===== config.mk =====
export PLATFORM = ihp-sg13g2
export DESIGN_NAME = iod_rx_link_ctrl_flat
export DESIGN_NICKNAME = d
export VERILOG_FILES = /design/src/rtl/iod_link_pkg.sv /design/src/rtl/iod_rx_link_ctrl_if.sv /design/src/rtl/iod_link_sync2.sv /design/src/rtl/iod_rx_link_ctrl.sv /design/src/flat_wrapper.sv
export SDC_FILE = /design/constraint.sdc
export NUM_CORES = 1
export LEC_CHECK = 0
export BUFFER_PORTS_ARGS = -buffer_cell sg13g2_buf_2
export CORE_MARGIN = 20
export CORE_UTILIZATION = 55
export DETAILED_ROUTE_END_ITERATION = 10
export PLACE_DENSITY = 0.77
export SKIP_LAST_GASP = 1
export SLEW_MARGIN = 30
export SYNTH_ARGS = -nofsm -noshare
export SYNTH_HDL_FRONTEND = slang
export SYNTH_SLANG_ARGS = --single-unit

===== constraint.sdc =====
create_clock -name clk_i -period 2.1 [get_ports clk_i]
set_input_delay 0.21 -clock clk_i [delete_from_list [all_inputs] [get_ports clk_i]]
set_output_delay 0.21 -clock clk_i [all_outputs]
set_load 0.02 [all_outputs]

===== src/rtl/iod_link_pkg.sv =====
// iod_link_pkg: shared states and constants for the RX link controller.
package iod_link_pkg;
   typedef enum logic [2:0] {
      IDLE     = 3'd0,
      PLL_WAIT = 3'd1,
      IOD_RST  = 3'd2,
      TRAIN    = 3'd3,
      VERIFY   = 3'd4,
      LINK_UP  = 3'd5,
      RETRY    = 3'd6,
      FAIL     = 3'd7
   } state_t;
   localparam int RST_CYCLES  = 16;
   localparam int SYNC_STAGES = 2;
   function automatic int imax(input int a, input int b);
      return (a > b) ? a : b;
   endfunction
endpackage


===== src/rtl/iod_rx_link_ctrl_if.sv =====
// iod_rx_link_ctrl_if: lane-side signals of the link controller.
// master = controller (drives *_o), slave = PLL/IOD/PRBS environment (drives *_i).
interface iod_rx_link_ctrl_if #(parameter int CNT_W = 16);
   logic             start_i;
   logic             pll_lock_i;
   logic             train_done_i;
   logic             train_error_i;
   logic             prbs_err_i;
   logic             iod_arst_n_o;
   logic             train_restart_o;
   logic             prbs_en_o;
   logic             link_up_o;
   logic             fail_o;
   logic [3:0]       retry_cnt_o;
   logic [CNT_W-1:0] err_cnt_o;
   logic [2:0]       state_o;
   modport master (
      input  start_i, pll_lock_i, train_done_i, train_error_i, prbs_err_i,
      output iod_arst_n_o, train_restart_o, prbs_en_o, link_up_o, fail_o,
             retry_cnt_o, err_cnt_o, state_o
   );
   modport slave (
      output start_i, pll_lock_i, train_done_i, train_error_i, prbs_err_i,
      input  iod_arst_n_o, train_restart_o, prbs_en_o, link_up_o, fail_o,
             retry_cnt_o, err_cnt_o, state_o
   );
endinterface


===== src/rtl/iod_link_sync2.sv =====
// iod_link_sync2: multi-flop synchronizer for one asynchronous level input.
// Ports: i_clk clock, i_rst async active-high reset (output resets to 0),
//        i_d asynchronous input, o_q synchronized output.
module iod_link_sync2
   import iod_link_pkg::*;
(
   input  logic i_clk,
   input  logic i_rst,
   input  logic i_d,
   output logic o_q
);
   logic [SYNC_STAGES-1:0] r_sync;
   always_ff @(posedge i_clk or posedge i_rst)
      if (i_rst) r_sync <= '0;
      else       r_sync <= {r_sync[SYNC_STAGES-2:0], i_d};
   assign o_q = r_sync[SYNC_STAGES-1];
endmodule


===== src/rtl/iod_rx_link_ctrl.sv =====
// iod_rx_link_ctrl: PF_IOD RX lane bring-up, training, PRBS verify and supervision.
// Ports: clk_i fabric clock, rst_i async active-high reset,
//        bus (master) start/lock/train/prbs inputs; ARST_N, restart pulse,
//        PRBS enable, link/fail status, retry/error counters, debug state.
module iod_rx_link_ctrl
   import iod_link_pkg::*;
#(
   parameter int LOCK_WAIT     = 1024,
   parameter int TRAIN_TIMEOUT = 65536,
   parameter int PRBS_WINDOW   = 4096,
   parameter int ERR_THRESH    = 1,
   parameter int MAX_RETRY     = 3,
   parameter int CNT_W         = 16
)(
   input  logic clk_i,
   input  logic rst_i,
   iod_rx_link_ctrl_if.master bus
);
   localparam int TW = $clog2(imax(imax(LOCK_WAIT, TRAIN_TIMEOUT), imax(PRBS_WINDOW, RST_CYCLES)));
   localparam logic [TW-1:0] LW_END = TW'(LOCK_WAIT - 1);
   localparam logic [TW-1:0] TT_END = TW'(TRAIN_TIMEOUT - 1);
   localparam logic [TW-1:0] PW_END = TW'(PRBS_WINDOW - 1);
   localparam logic [TW-1:0] RC_END = TW'(RST_CYCLES - 1);
   logic w_lock_s, w_done_s, w_terr_s, w_perr_s;
   state_t r_state, w_state_d;
   logic [TW-1:0] r_tmr, w_tmr_d;
   logic [3:0] r_retry;
   logic [CNT_W-1:0] r_err, w_err_inc;
   logic r_arst_n, r_restart, r_prbs_en, r_link_up, r_fail;
   iod_link_sync2 u_sync_lock (.i_clk(clk_i), .i_rst(rst_i), .i_d(bus.pll_lock_i),    .o_q(w_lock_s));
   iod_link_sync2 u_sync_done (.i_clk(clk_i), .i_rst(rst_i), .i_d(bus.train_done_i),  .o_q(w_done_s));
   iod_link_sync2 u_sync_terr (.i_clk(clk_i), .i_rst(rst_i), .i_d(bus.train_error_i), .o_q(w_terr_s));
   iod_link_sync2 u_sync_perr (.i_clk(clk_i), .i_rst(rst_i), .i_d(bus.prbs_err_i),    .o_q(w_perr_s));
   assign w_err_inc = (r_err == '1) ? r_err : r_err + CNT_W'(w_perr_s);
   always_comb begin
      w_state_d = r_state;
      if (!bus.start_i)
         w_state_d = IDLE;
      else if (!w_lock_s && (r_state inside {IOD_RST, TRAIN, VERIFY, LINK_UP}))
         w_state_d = PLL_WAIT;
      else
         case (r_state)
            IDLE:     w_state_d = PLL_WAIT;
            PLL_WAIT: if (w_lock_s && r_tmr == LW_END) w_state_d = IOD_RST;
            IOD_RST:  if (r_tmr == RC_END) w_state_d = TRAIN;
            TRAIN:    w_state_d = (w_terr_s || r_tmr == TT_END) ? RETRY : w_done_s ? VERIFY : TRAIN;
            VERIFY:   if (!w_done_s) w_state_d = RETRY;
                      else if (r_tmr == PW_END)
                         w_state_d = (32'(w_err_inc) >= 32'(ERR_THRESH)) ? RETRY : LINK_UP;
            LINK_UP:  if (!w_done_s || w_terr_s) w_state_d = RETRY;
            RETRY:    w_state_d = (r_retry == 4'(MAX_RETRY)) ? FAIL : IOD_RST;
            default:  w_state_d = FAIL;
         endcase
   end
   // The shared timer restarts on every state entry; in PLL_WAIT it also
   // restarts whenever lock drops so only continuous lock is counted.
   assign w_tmr_d = (w_state_d != r_state || (r_state == PLL_WAIT && !w_lock_s)) ? '0 : r_tmr + 1'b1;
   always_ff @(posedge clk_i or posedge rst_i)
      if (rst_i) begin
         r_state <= IDLE;
         r_tmr   <= '0;
      end else begin
         r_state <= w_state_d;
         r_tmr   <= w_tmr_d;
      end
   // Outputs are decoded from the next state so they update on the same edge as state_o.
   always_ff @(posedge clk_i or posedge rst_i)
      if (rst_i) begin
         r_retry   <= '0;
         r_err     <= '0;
         r_arst_n  <= 1'b0;
         r_restart <= 1'b0;
         r_prbs_en <= 1'b0;
         r_link_up <= 1'b0;
         r_fail    <= 1'b0;
      end else begin
         r_retry   <= (w_state_d == IDLE) ? '0 : (r_state == RETRY && w_state_d == IOD_RST) ? r_retry + 1'b1 : r_retry;
         r_err     <= (w_state_d == IDLE || (w_state_d == VERIFY && r_state != VERIFY)) ? '0 :
                      (r_state inside {VERIFY, LINK_UP}) ? w_err_inc : r_err;
         r_arst_n  <= w_state_d inside {TRAIN, VERIFY, LINK_UP};
         r_restart <= w_state_d == TRAIN && r_state != TRAIN;
         r_prbs_en <= w_state_d inside {VERIFY, LINK_UP};
         r_link_up <= w_state_d == LINK_UP;
         r_fail    <= w_state_d == FAIL;
      end
   assign bus.iod_arst_n_o    = r_arst_n;
   assign bus.train_restart_o = r_restart;
   assign bus.prbs_en_o       = r_prbs_en;
   assign bus.link_up_o       = r_link_up;
   assign bus.fail_o          = r_fail;
   assign bus.retry_cnt_o     = r_retry;
   assign bus.err_cnt_o       = r_err;
   assign bus.state_o         = r_state;
endmodule


===== src/flat_wrapper.sv =====
// flat-port wrapper written by rule: the top's interface ports become plain ports
module iod_rx_link_ctrl_flat import iod_link_pkg::*;
#(
   parameter int LOCK_WAIT     = 1024,
   parameter int TRAIN_TIMEOUT = 65536,
   parameter int PRBS_WINDOW   = 4096,
   parameter int ERR_THRESH    = 1,
   parameter int MAX_RETRY     = 3,
   parameter int CNT_W         = 16
)
  (clk_i, rst_i, bus_start_i, bus_pll_lock_i, bus_train_done_i, bus_train_error_i, bus_prbs_err_i, bus_iod_arst_n_o, bus_train_restart_o, bus_prbs_en_o, bus_link_up_o, bus_fail_o, bus_retry_cnt_o, bus_err_cnt_o, bus_state_o);
  iod_rx_link_ctrl_if #(.CNT_W(CNT_W)) bus_i ();
  input  logic clk_i;
  input  logic rst_i;
  input wire logic [$bits(bus_i.start_i)-1:0] bus_start_i;
  input wire logic [$bits(bus_i.pll_lock_i)-1:0] bus_pll_lock_i;
  input wire logic [$bits(bus_i.train_done_i)-1:0] bus_train_done_i;
  input wire logic [$bits(bus_i.train_error_i)-1:0] bus_train_error_i;
  input wire logic [$bits(bus_i.prbs_err_i)-1:0] bus_prbs_err_i;
  output wire logic [$bits(bus_i.iod_arst_n_o)-1:0] bus_iod_arst_n_o;
  output wire logic [$bits(bus_i.train_restart_o)-1:0] bus_train_restart_o;
  output wire logic [$bits(bus_i.prbs_en_o)-1:0] bus_prbs_en_o;
  output wire logic [$bits(bus_i.link_up_o)-1:0] bus_link_up_o;
  output wire logic [$bits(bus_i.fail_o)-1:0] bus_fail_o;
  output wire logic [$bits(bus_i.retry_cnt_o)-1:0] bus_retry_cnt_o;
  output wire logic [$bits(bus_i.err_cnt_o)-1:0] bus_err_cnt_o;
  output wire logic [$bits(bus_i.state_o)-1:0] bus_state_o;
  assign bus_i.start_i = bus_start_i;
  assign bus_i.pll_lock_i = bus_pll_lock_i;
  assign bus_i.train_done_i = bus_train_done_i;
  assign bus_i.train_error_i = bus_train_error_i;
  assign bus_i.prbs_err_i = bus_prbs_err_i;
  assign bus_iod_arst_n_o = bus_i.iod_arst_n_o;
  assign bus_train_restart_o = bus_i.train_restart_o;
  assign bus_prbs_en_o = bus_i.prbs_en_o;
  assign bus_link_up_o = bus_i.link_up_o;
  assign bus_fail_o = bus_i.fail_o;
  assign bus_retry_cnt_o = bus_i.retry_cnt_o;
  assign bus_err_cnt_o = bus_i.err_cnt_o;
  assign bus_state_o = bus_i.state_o;
  iod_rx_link_ctrl #(.LOCK_WAIT(LOCK_WAIT), .TRAIN_TIMEOUT(TRAIN_TIMEOUT), .PRBS_WINDOW(PRBS_WINDOW), .ERR_THRESH(ERR_THRESH), .MAX_RETRY(MAX_RETRY), .CNT_W(CNT_W)) u_core (.clk_i(clk_i), .rst_i(rst_i), .bus(bus_i));
endmodule

# Word level (Yosys, flattened, before mapping)
# Index checks and enable logic that the tools add are counted.
[totals]
reg_bits = 52
latchBits = 0
ramBits = 0
rom_bits = 0
word_cells = 75
memories = 0
[op_classes]
addsub = 3
n_mul = 0
div_mod_pow = 0
n_lt_le_gt_ge = 1
eq_ne = 20
n_shift = 0
muxes = 18
bitwise_logic = 0
n_reduce_logical = 20
[ops]
columns = ["cell", "count"]
rows = [
  ["16-bit two-way mux", 4],
  ["16-bit equality test (second input constant)", 2],
  ["3-bit two-way mux", 10],
  ["3-bit case mux with 7 select lines", 1],
  ["3-bit equality test (second input constant)", 6],
  ["16-bit by 1-bit adder with 16-bit output", 1],
  ["16-bit by 1-bit adder with 16-bit output (second input constant)", 1],
  ["16-bit by 10-bit equality test with 1-bit output (second input constant)", 1],
  ["16-bit by 12-bit equality test with 1-bit output (second input constant)", 1],
  ["16-bit by 4-bit equality test with 1-bit output (second input constant)", 1],
  ["16-bit by 1-bit >= comparator with 1-bit output (second input constant)", 1],
  ["3-bit by 2-bit equality test with 1-bit output (second input constant)", 4],
  ["4-bit two-way mux", 2],
  ["2-bit nonzero test", 4],
  ["1-bit logical AND", 6],
  ["3-bit logical NOT", 2],
  ["4-bit by 1-bit adder with 4-bit output (second input constant)", 1],
  ["4-bit by 2-bit equality test with 1-bit output (second input constant)", 1],
  ["1-bit logical OR", 4],
  ["4-bit nonzero test", 1],
  ["3-bit by 1-bit equality test with 1-bit output (second input constant)", 1],
  ["3-bit by 2-bit != test with 1-bit output (second input constant)", 1],
  ["3-bit != test", 1],
  ["3-bit != test (second input constant)", 1],
  ["other kinds (3)", 4],
]

# Depth between registers and ports, before layout
# Gate-level depths: netlist of the first run.
[depth]
word_depth = 13
depth_mapped = 10

# Cells and area by module
# From an unflattened synthesis of the first run, not the netlist that was laid out.
[unflattened]
cells_unflattened = 358
hier_area_um2 = 5620.8
[by_module_without_submodules]
columns = ["module", "instances", "cells_each", "area_each_um2", "seq_area_each_um2"]
rows = [
  ["iod_rx_link_ctrl", 1, 346, 5199.8, 2155.5],
  ["iod_link_sync2", 4, 3, 105.2, 98.0],
]

# Worst setup path after synthesis of the first run
# OpenSTA, ideal clock, no wires.
[synth_path]
kind = "register -> register"
startpoint = "register u_core.r_err[2], in the netlist u_core.bus.err_cnt_o[2]"
endpoint = "register u_core.r_tmr[14]"
setup_time_ns = 0.140
arrival_ns = 1.570
setup_slack_ns = 0.390
path_stages_with_launch = 10
period_less_slack_ns = 1.710
path_cell_list = "dfrbpq_1 -> nand4_1 -> or4_1 -> mux2_1 -> nand3b_1 -> or4_1 -> and4_1 -> buf_4 -> buf_8 -> nor4_1"
[synth_between]
elab_chain_cells = 12
elab_cells_between_ends = 13
cone_classes = "add/sub: 1; order compare: 1; eq/ne: 2; mux: 8; reduce/logical: 1"
[synth_lines]
columns = ["element", "line_no", "source"]
rows = [
  ["start, declared", "iod_rx_link_ctrl.sv:28", "logic [CNT_W-1:0] r_err, w_err_inc;"],
  ["start signal, assigned", "iod_rx_link_ctrl.sv:78", "r_err <= (w_state_d == IDLE || (w_state_d == VERIFY && r_state != VERIFY)) ? '0 :"],
  ["16-bit by 1-bit adder with 16-bit output or 16-bit equality test (tied branches)", "iod_rx_link_ctrl.sv:34", "assign w_err_inc = (r_err == '1) ? r_err : r_err + CNT_W'(w_perr_s);"],
  ["16-bit two-way mux (*)", "iod_rx_link_ctrl.sv:34", ""],
  ["16-bit by 1-bit >= comparator with 1-bit output (*)", "iod_rx_link_ctrl.sv:49", "w_state_d = (32'(w_err_inc) >= 32'(ERR_THRESH)) ? RETRY : LINK_UP;"],
  ["2-bit two-way mux (*)", "iod_rx_link_ctrl.sv:49", ""],
  ["3-bit two-way mux (*)", "iod_rx_link_ctrl.sv:48", "else if (r_tmr == PW_END)"],
  ["3-bit two-way mux (*)", "iod_rx_link_ctrl.sv:47", "VERIFY: if (!w_done_s) w_state_d = RETRY;"],
  ["3-bit case mux with 7 select lines (*)", "iod_rx_link_ctrl.sv:42", "case (r_state)"],
  ["3-bit two-way mux (*)", "iod_rx_link_ctrl.sv:39", "else if (!w_lock_s && (r_state inside {IOD_RST, TRAIN, VERIFY, LINK_UP}))"],
  ["3-bit two-way mux (*)", "iod_rx_link_ctrl.sv:37", "if (!bus.start_i)"],
  ["3-bit != test (*)", "iod_rx_link_ctrl.sv:57", "assign w_tmr_d = (w_state_d != r_state || (r_state == PLL_WAIT && !w_lock_s)) ? '0 : r_tmr + 1'b1;"],
  ["1-bit logical OR (*)", "iod_rx_link_ctrl.sv:57", ""],
  ["16-bit two-way mux (*)", "iod_rx_link_ctrl.sv:57", ""],
  ["named net u_core.w_tmr_d[14]", "iod_rx_link_ctrl.sv:26", "logic [TW-1:0] r_tmr, w_tmr_d;"],
  ["end signal, assigned", "iod_rx_link_ctrl.sv:64", "r_tmr <= w_tmr_d;"],
  ["end, declared", "iod_rx_link_ctrl.sv:26", ""],
]
# Mark *: on every way through the listed nets, which the timed path passes. The rest lies on a longest branch.
# A chain may end at the register's enable or synchronous reset.

# Worst setup path after layout of the first run
[layout_path]
startpoint = "register u_core.r_err[3], in the netlist u_core.bus.err_cnt_o[3]"
endpoint = "register u_core.r_tmr[4]"
# The elaborated chain is that of the path after synthesis.

==> run metrics, run 1 <==
count leader, synth dfrbpq_1; Pwr per Cell Area 305 mW/mm^2; fin nets 401; CTS tree done; crit path kind reg2reg; 1st-iter DRT viols 231; fin cells 396; vias in the first global route 2571; Post-synth top cells 52 x dfrbpq_1, 30 x nor2_1, 24 x o21ai_1; First-pass DRT Iterations 4; status completed; Final Power 1820 uW; number of remaining DRC errors 0; cts bufs inserted 9; Clock Pin Slew Worst Setup and Hold Paths 0.05 ns; dominant synthesized flop cell dfrbpq_1; clock buffer depth 2; GRT overflow 0; sequential area share after synthesis 47.3%; syn nets 335; initial antenna violation count 0; top cells by area, synth dfrbpq_1 47%, nor2_1 4.0%, o21ai_1 4.0%; core box area 0.00930 mm^2; reg2reg setup slack 0.11 ns; via count 2679; routing usage on Metal4 0.0241%; Setup crit end kind flip-flop; unrepaired setup endpoints after global routing true; Area Overhead vs Synth 10.6%; global-route wire length before repair 16200 um; GRT Total Usage 7.32%; GP Congestion 0.488; Fill cells 498; setup TNS 0 ns; final setup vio count 0; initial core utilization 58.0%; Yosys Warn Count 1; root buffer cell buf_4; layout cell share with drive strength beyond 1 15.7%; Tap Cells 0; ant diodes 0; total wire length 10200 um; buffers added on ports 34; TritonCTS Sinks 52; flip-flop and latch count after synthesis 52; GRT busiest layer Metal2; DR WL/cell 25.7 um; GRT Metal3 Usage 10.4%; die area 0.0193 mm^2; crit path max fanout 8; Reg area 0.00255 mm^2; Cells after Synth 328; hold buffer count at CTS 0; unique cell type count in the Yosys netlist 37; CTS H-tree lvls 3; die extent in x 139 um; DIE HEIGHT 139 um; Avg Cell Area, Syn 16.4 um^2; ANT nets after route 0; Worst Max-Slew Pin Slew 0.424 ns; startpoint types flip-flop; Tcrit/Tclk final 94.7%; cell taking the most area after synthesis dfrbpq_1; Slew headroom 83.1%; area of the multi-input gates 0.00262 mm^2; Rows 25; Metal2 Resource Use GR 20.1%; area share of the largest cell type after synthesis 47.3%; largest net degree at the start of global routing 9; Detail Route Metal4 WL 704 um; vias per inst 6.77; Peak VDD IR 3.99 mV; post-layout util 64.1%; crit path DAT 2.07 ns; clock skew 0.00781 ns; Boundary Pins 35; Hold WC Path Type in2reg; worst endpoint required time 2.18 ns; max-fanout violation count 0; endpoints failing hold 0; Metal3 WL 4130 um; Final Cell Area 0.00596 mm^2; DP Area 0.00580 mm^2; Leak 0.231 uW; count of pins over their slew limit 0; Max-Cap Viols 0; Max Clk Rate 0.503 GHz; mapped cell area 0.00539 mm^2; clock latency on the worst-skew pair 0.24 ns; min Tclk post-route 1.99 ns; Metal2 WL 5320 um; post-DP HPWL 7840 um; Placed Cells 382
cell usage in the layout, fill, tap and decap left out, types with 9 or more instances in the layout:
master | Yosys | routed
nand2_1 | 22 | 22
nor2_1 | 30 | 30
nor4_1 | 19 | 19
nand4_1 | 11 | 11
nor3_1 | 16 | 16
xor2_1 | 12 | 12
buf_1 | 8 | 34
buf_2 | 2 | 34
o21ai_1 | 24 | 24
buf_4 | 1 | 9
a21oi_1 | 17 | 17
nand3_1 | 18 | 18
inv_1 | 11 | 15
dfrbpq_1 | 52 | 52
routing by layer:
metal	up-vias	share of wire, %
Metal3	116	40
Metal2	1206	52
Metal4	4	6.9
Metal5	-	0.43
Metal1	1353	-
flip-flops by register name, indices dropped and copies added, names as in the netlist, 2 cells and up:
register and flops:
u_core.bus.retry_cnt_o 4, u_core.u_sync_perr.r_sync 2, u_core.r_tmr 16, u_core.bus.err_cnt_o 16, u_core.bus.state_o 3, u_core.u_sync_terr.r_sync 2, u_core.u_sync_lock.r_sync 2, u_core.u_sync_done.r_sync 2
power by group:
group / switching, uW / internal (uW)
combinational: 48.3 / 26.1
clock: 210 / 164
sequential: 13.6 / 1350
final cells by class:
class	count	share of cell area [%]
Clock buffer	9	2.19
Multi-Input combinational cell	251	44.0
Clock inverter	4	0.365
Timing Repair Buffer	69	9.71
Inverter	11	1.00
Sequential cell	52	42.7
stage by stage:
stage | worst slack, ns | hold WS (ns)
6_report | 0.110 | 0.0565
2_1_floorplan | 0.390 | 0.184
5_1_grt | -0.00270 | 0.0257
3_3_place_gp | 0.186 | 0.184
3_5_place_dp | 0.164 | 0.187
4_1_cts | 0.140 | 0.0449
critical path, cell delays in order, from the launching register on:
cell and delay [ns]:
dfrbpq_1 0.26, nand4_1 0.28, or4_1 0.31, mux2_1 0.19
nand3b_1 0.09, or4_1 0.22, and4_1 0.14, buf_1 0.16
nor4_1 0.19
timing repair:
item	in CTS	in global routing
setup buffers	0	1
endpoints found under the hold margin	0	0
gates resized for setup	0	0
setup endpoints to repair	0	2
path summary, 6_finish.rpt:
path	start	end	cells past startpoint
worst max-delay path	u_core.bus.err_cnt_o[3]	u_core.r_tmr[4]	8
worst min-delay path	bus_prbs_err_i	u_core.u_sync_perr.r_sync[0]	1
worst max register to register	u_core.bus.err_cnt_o[3]	u_core.r_tmr[4]	8
worst min register to register	u_core.u_sync_done.r_sync[0]	u_core.u_sync_done.r_sync[1]	0
max in group asynchronous	rst_i	u_core.u_sync_perr.r_sync[1]	4
min in group asynchronous	rst_i	u_core.bus.err_cnt_o[14]	2
cells by family (layout without fill, tap and decap cells):
kind of cell,Yosys count,in the layout,share of synthesized area [%]
simple gates,172,172,31.6
compound gates,56,56,10.7
flops,52,52,47.3
buf+inv,25,93,4.11
xor+xnor,20,20,5.39
mux,3,3,1.01
Power figures use the tool's default switching activity.
==> inputs of run 2 (changes only) <==
==> constraint.sdc (replaced) <==
create_clock -name clk_i -period 2.4 [get_ports clk_i]
set_input_delay 0.24 -clock clk_i [delete_from_list [all_inputs] [get_ports clk_i]]
set_output_delay 0.24 -clock clk_i [all_outputs]
set_load 0.02 [all_outputs]
==> run metrics, run 2 (same netlist as run 1, synthesis figures left out) <==
Setup crit end kind flip-flop; initial antenna violation count 0; CTS tree done; via count 2597; CP delay by family, top simple AND/OR/NAND/NOR gates; ANT nets after route 0; Max-Cap Viols 0; crit path DAT 2.19 ns; Leak 0.239 uW; buffers added on ports 34; First-pass DRT Iterations 4; unrepaired setup endpoints after global routing false; crit path max fanout 8; Rows 25; Clock Pin Slew Worst Setup and Hold Paths 0.05 ns; Critical-path top delay cell nor4_2; Tcrit/Tclk final 86.7%; startpoint types flip-flop; die area 0.0193 mm^2; crit path kind reg2reg; setup repair bufs after CTS 0; CTS H-tree lvls 3; min Tclk post-route 2.08 ns; fin nets 392; global-route wire length before repair 15500 um; layout cell share with drive strength beyond 1 16.0%; Pwr per Cell Area 268 mW/mm^2; clock latency on the worst-skew pair 0.23 ns; hold path cells 1; crit path buf inv count 1; GRT Total Usage 6.98%; 1st-iter DRT viols 195; core box area 0.00930 mm^2; DR WL/cell 25.1 um; number of remaining DRC errors 0; CP Launch Point u_core.r_tmr[0]; Area Overhead vs Synth 9.36%; root buffer cell buf_4; reg2reg setup slack 0.32 ns; Boundary Pins 35; DIE HEIGHT 139 um; reg-to-reg critical path startpoint u_core.r_tmr[0]; setup TNS 0 ns; GP Congestion 0.482; Slew headroom 78.7%; post-layout util 63.4%; CP Depth 8; CP endpoint u_core.bus.err_cnt_o[9]; reg2reg path depth 8; cts bufs inserted 9; GRT overflow 0; count of pins over their slew limit 0; worst flop-to-flop path endpoint u_core.bus.err_cnt_o[9]; Worst path max stage delay 0.50 ns; initial core utilization 58.0%; commonest cells after routing, fill and taps aside 52 x dfrbpq_1, 34 x buf_2, 30 x nor2_1; total wire length 9700 um; final setup vio count 0; Peak VDD IR 2.33 mV; vias per inst 6.71; TritonCTS Sinks 52; vias in the first global route 2546; hold buffer count at CTS 0; Worst Max-Slew Pin Slew 0.535 ns; commonest non-fill, non-tap cell in the layout dfrbpq_1; CP cell instances nand4_1 -> nor4_2 -> a21o_2 -> a21o_2 -> a22oi_1 -> nor4_2 -> buf_8 -> nor4_1; status completed; die extent in x 139 um; clock buffer depth 2; endpoints failing hold 0; Max Clk Rate 0.480 GHz; worst endpoint required time 2.51 ns; Tap Cells 0; max-fanout violation count 0; largest net degree at the start of global routing 9; post-DP HPWL 7580 um; Hold WC Path Type in2reg; clock skew 0.00488 ns; Final Power 1580 uW; ant diodes 0; PostCTS Resize Cnt 0
run 2: cell count changes in the layout (fill, tap and decap cells not counted):
cell,previous run,this run
buf_1,34,25
run 2: how the worst min path moves through the flow:
stage	slack, ns	from	end
6_report	0.09	bus_train_error_i	u_core.u_sync_terr.r_sync[0]
2_1_floorplan	0.18	u_core.u_sync_done.r_sync[0]	u_core.u_sync_done.r_sync[1]
3_5_place_dp	0.19	u_core.u_sync_perr.r_sync[0]	u_core.u_sync_perr.r_sync[1]
3_3_place_gp	0.18	u_core.u_sync_perr.r_sync[0]	u_core.u_sync_perr.r_sync[1]
4_1_cts	0.08	bus_prbs_err_i	u_core.u_sync_perr.r_sync[0]
5_1_grt	0.06	bus_prbs_err_i	u_core.u_sync_perr.r_sync[0]
run 2: area by class of cell:
type                    instances  area [um^2]
multi-input cells             251         2620
flip-flops and latches         52         2550
inverters                      11         59.9
clock buffers                   9          131
fillers                       478         3400
clock inverters                 4         21.8
repair buffers                 60          513
run 2: layer usage:
| metal | vias to the layer above | wire length, um | GRT usage [%] |
|---|---|---|---|
| Metal1 | 1344 | - | - |
| Metal3 | 78 | 4070 | 10.4 |
| Metal5 | - | 0 | 0 |
| Metal2 | 1175 | 5160 | 18.6 |
| Metal4 | 0 | 461 | 0 |
run 2: per-stage QoR:
step / instance area (um^2) / instances / hold slack [ns] / worst slack (ns)
2_1_floorplan: 5390 / 328 / 0.184 / 0.690
3_5_place_dp: 5740 / 374 / 0.186 / 0.331
6_report: 5890 / 387 / 0.0911 / 0.318
4_1_cts: 5890 / 387 / 0.0781 / 0.323
3_3_place_gp: 5740 / 374 / 0.184 / 0.379
5_1_grt: 5890 / 387 / 0.0586 / 0.171
run 2: where the power goes:
group | switching (uW) | internal [uW]
Clock | 178 | 143
Combinational | 39.8 | 22.3
Sequential | 12.6 | 1190
Total | 230 | 1350
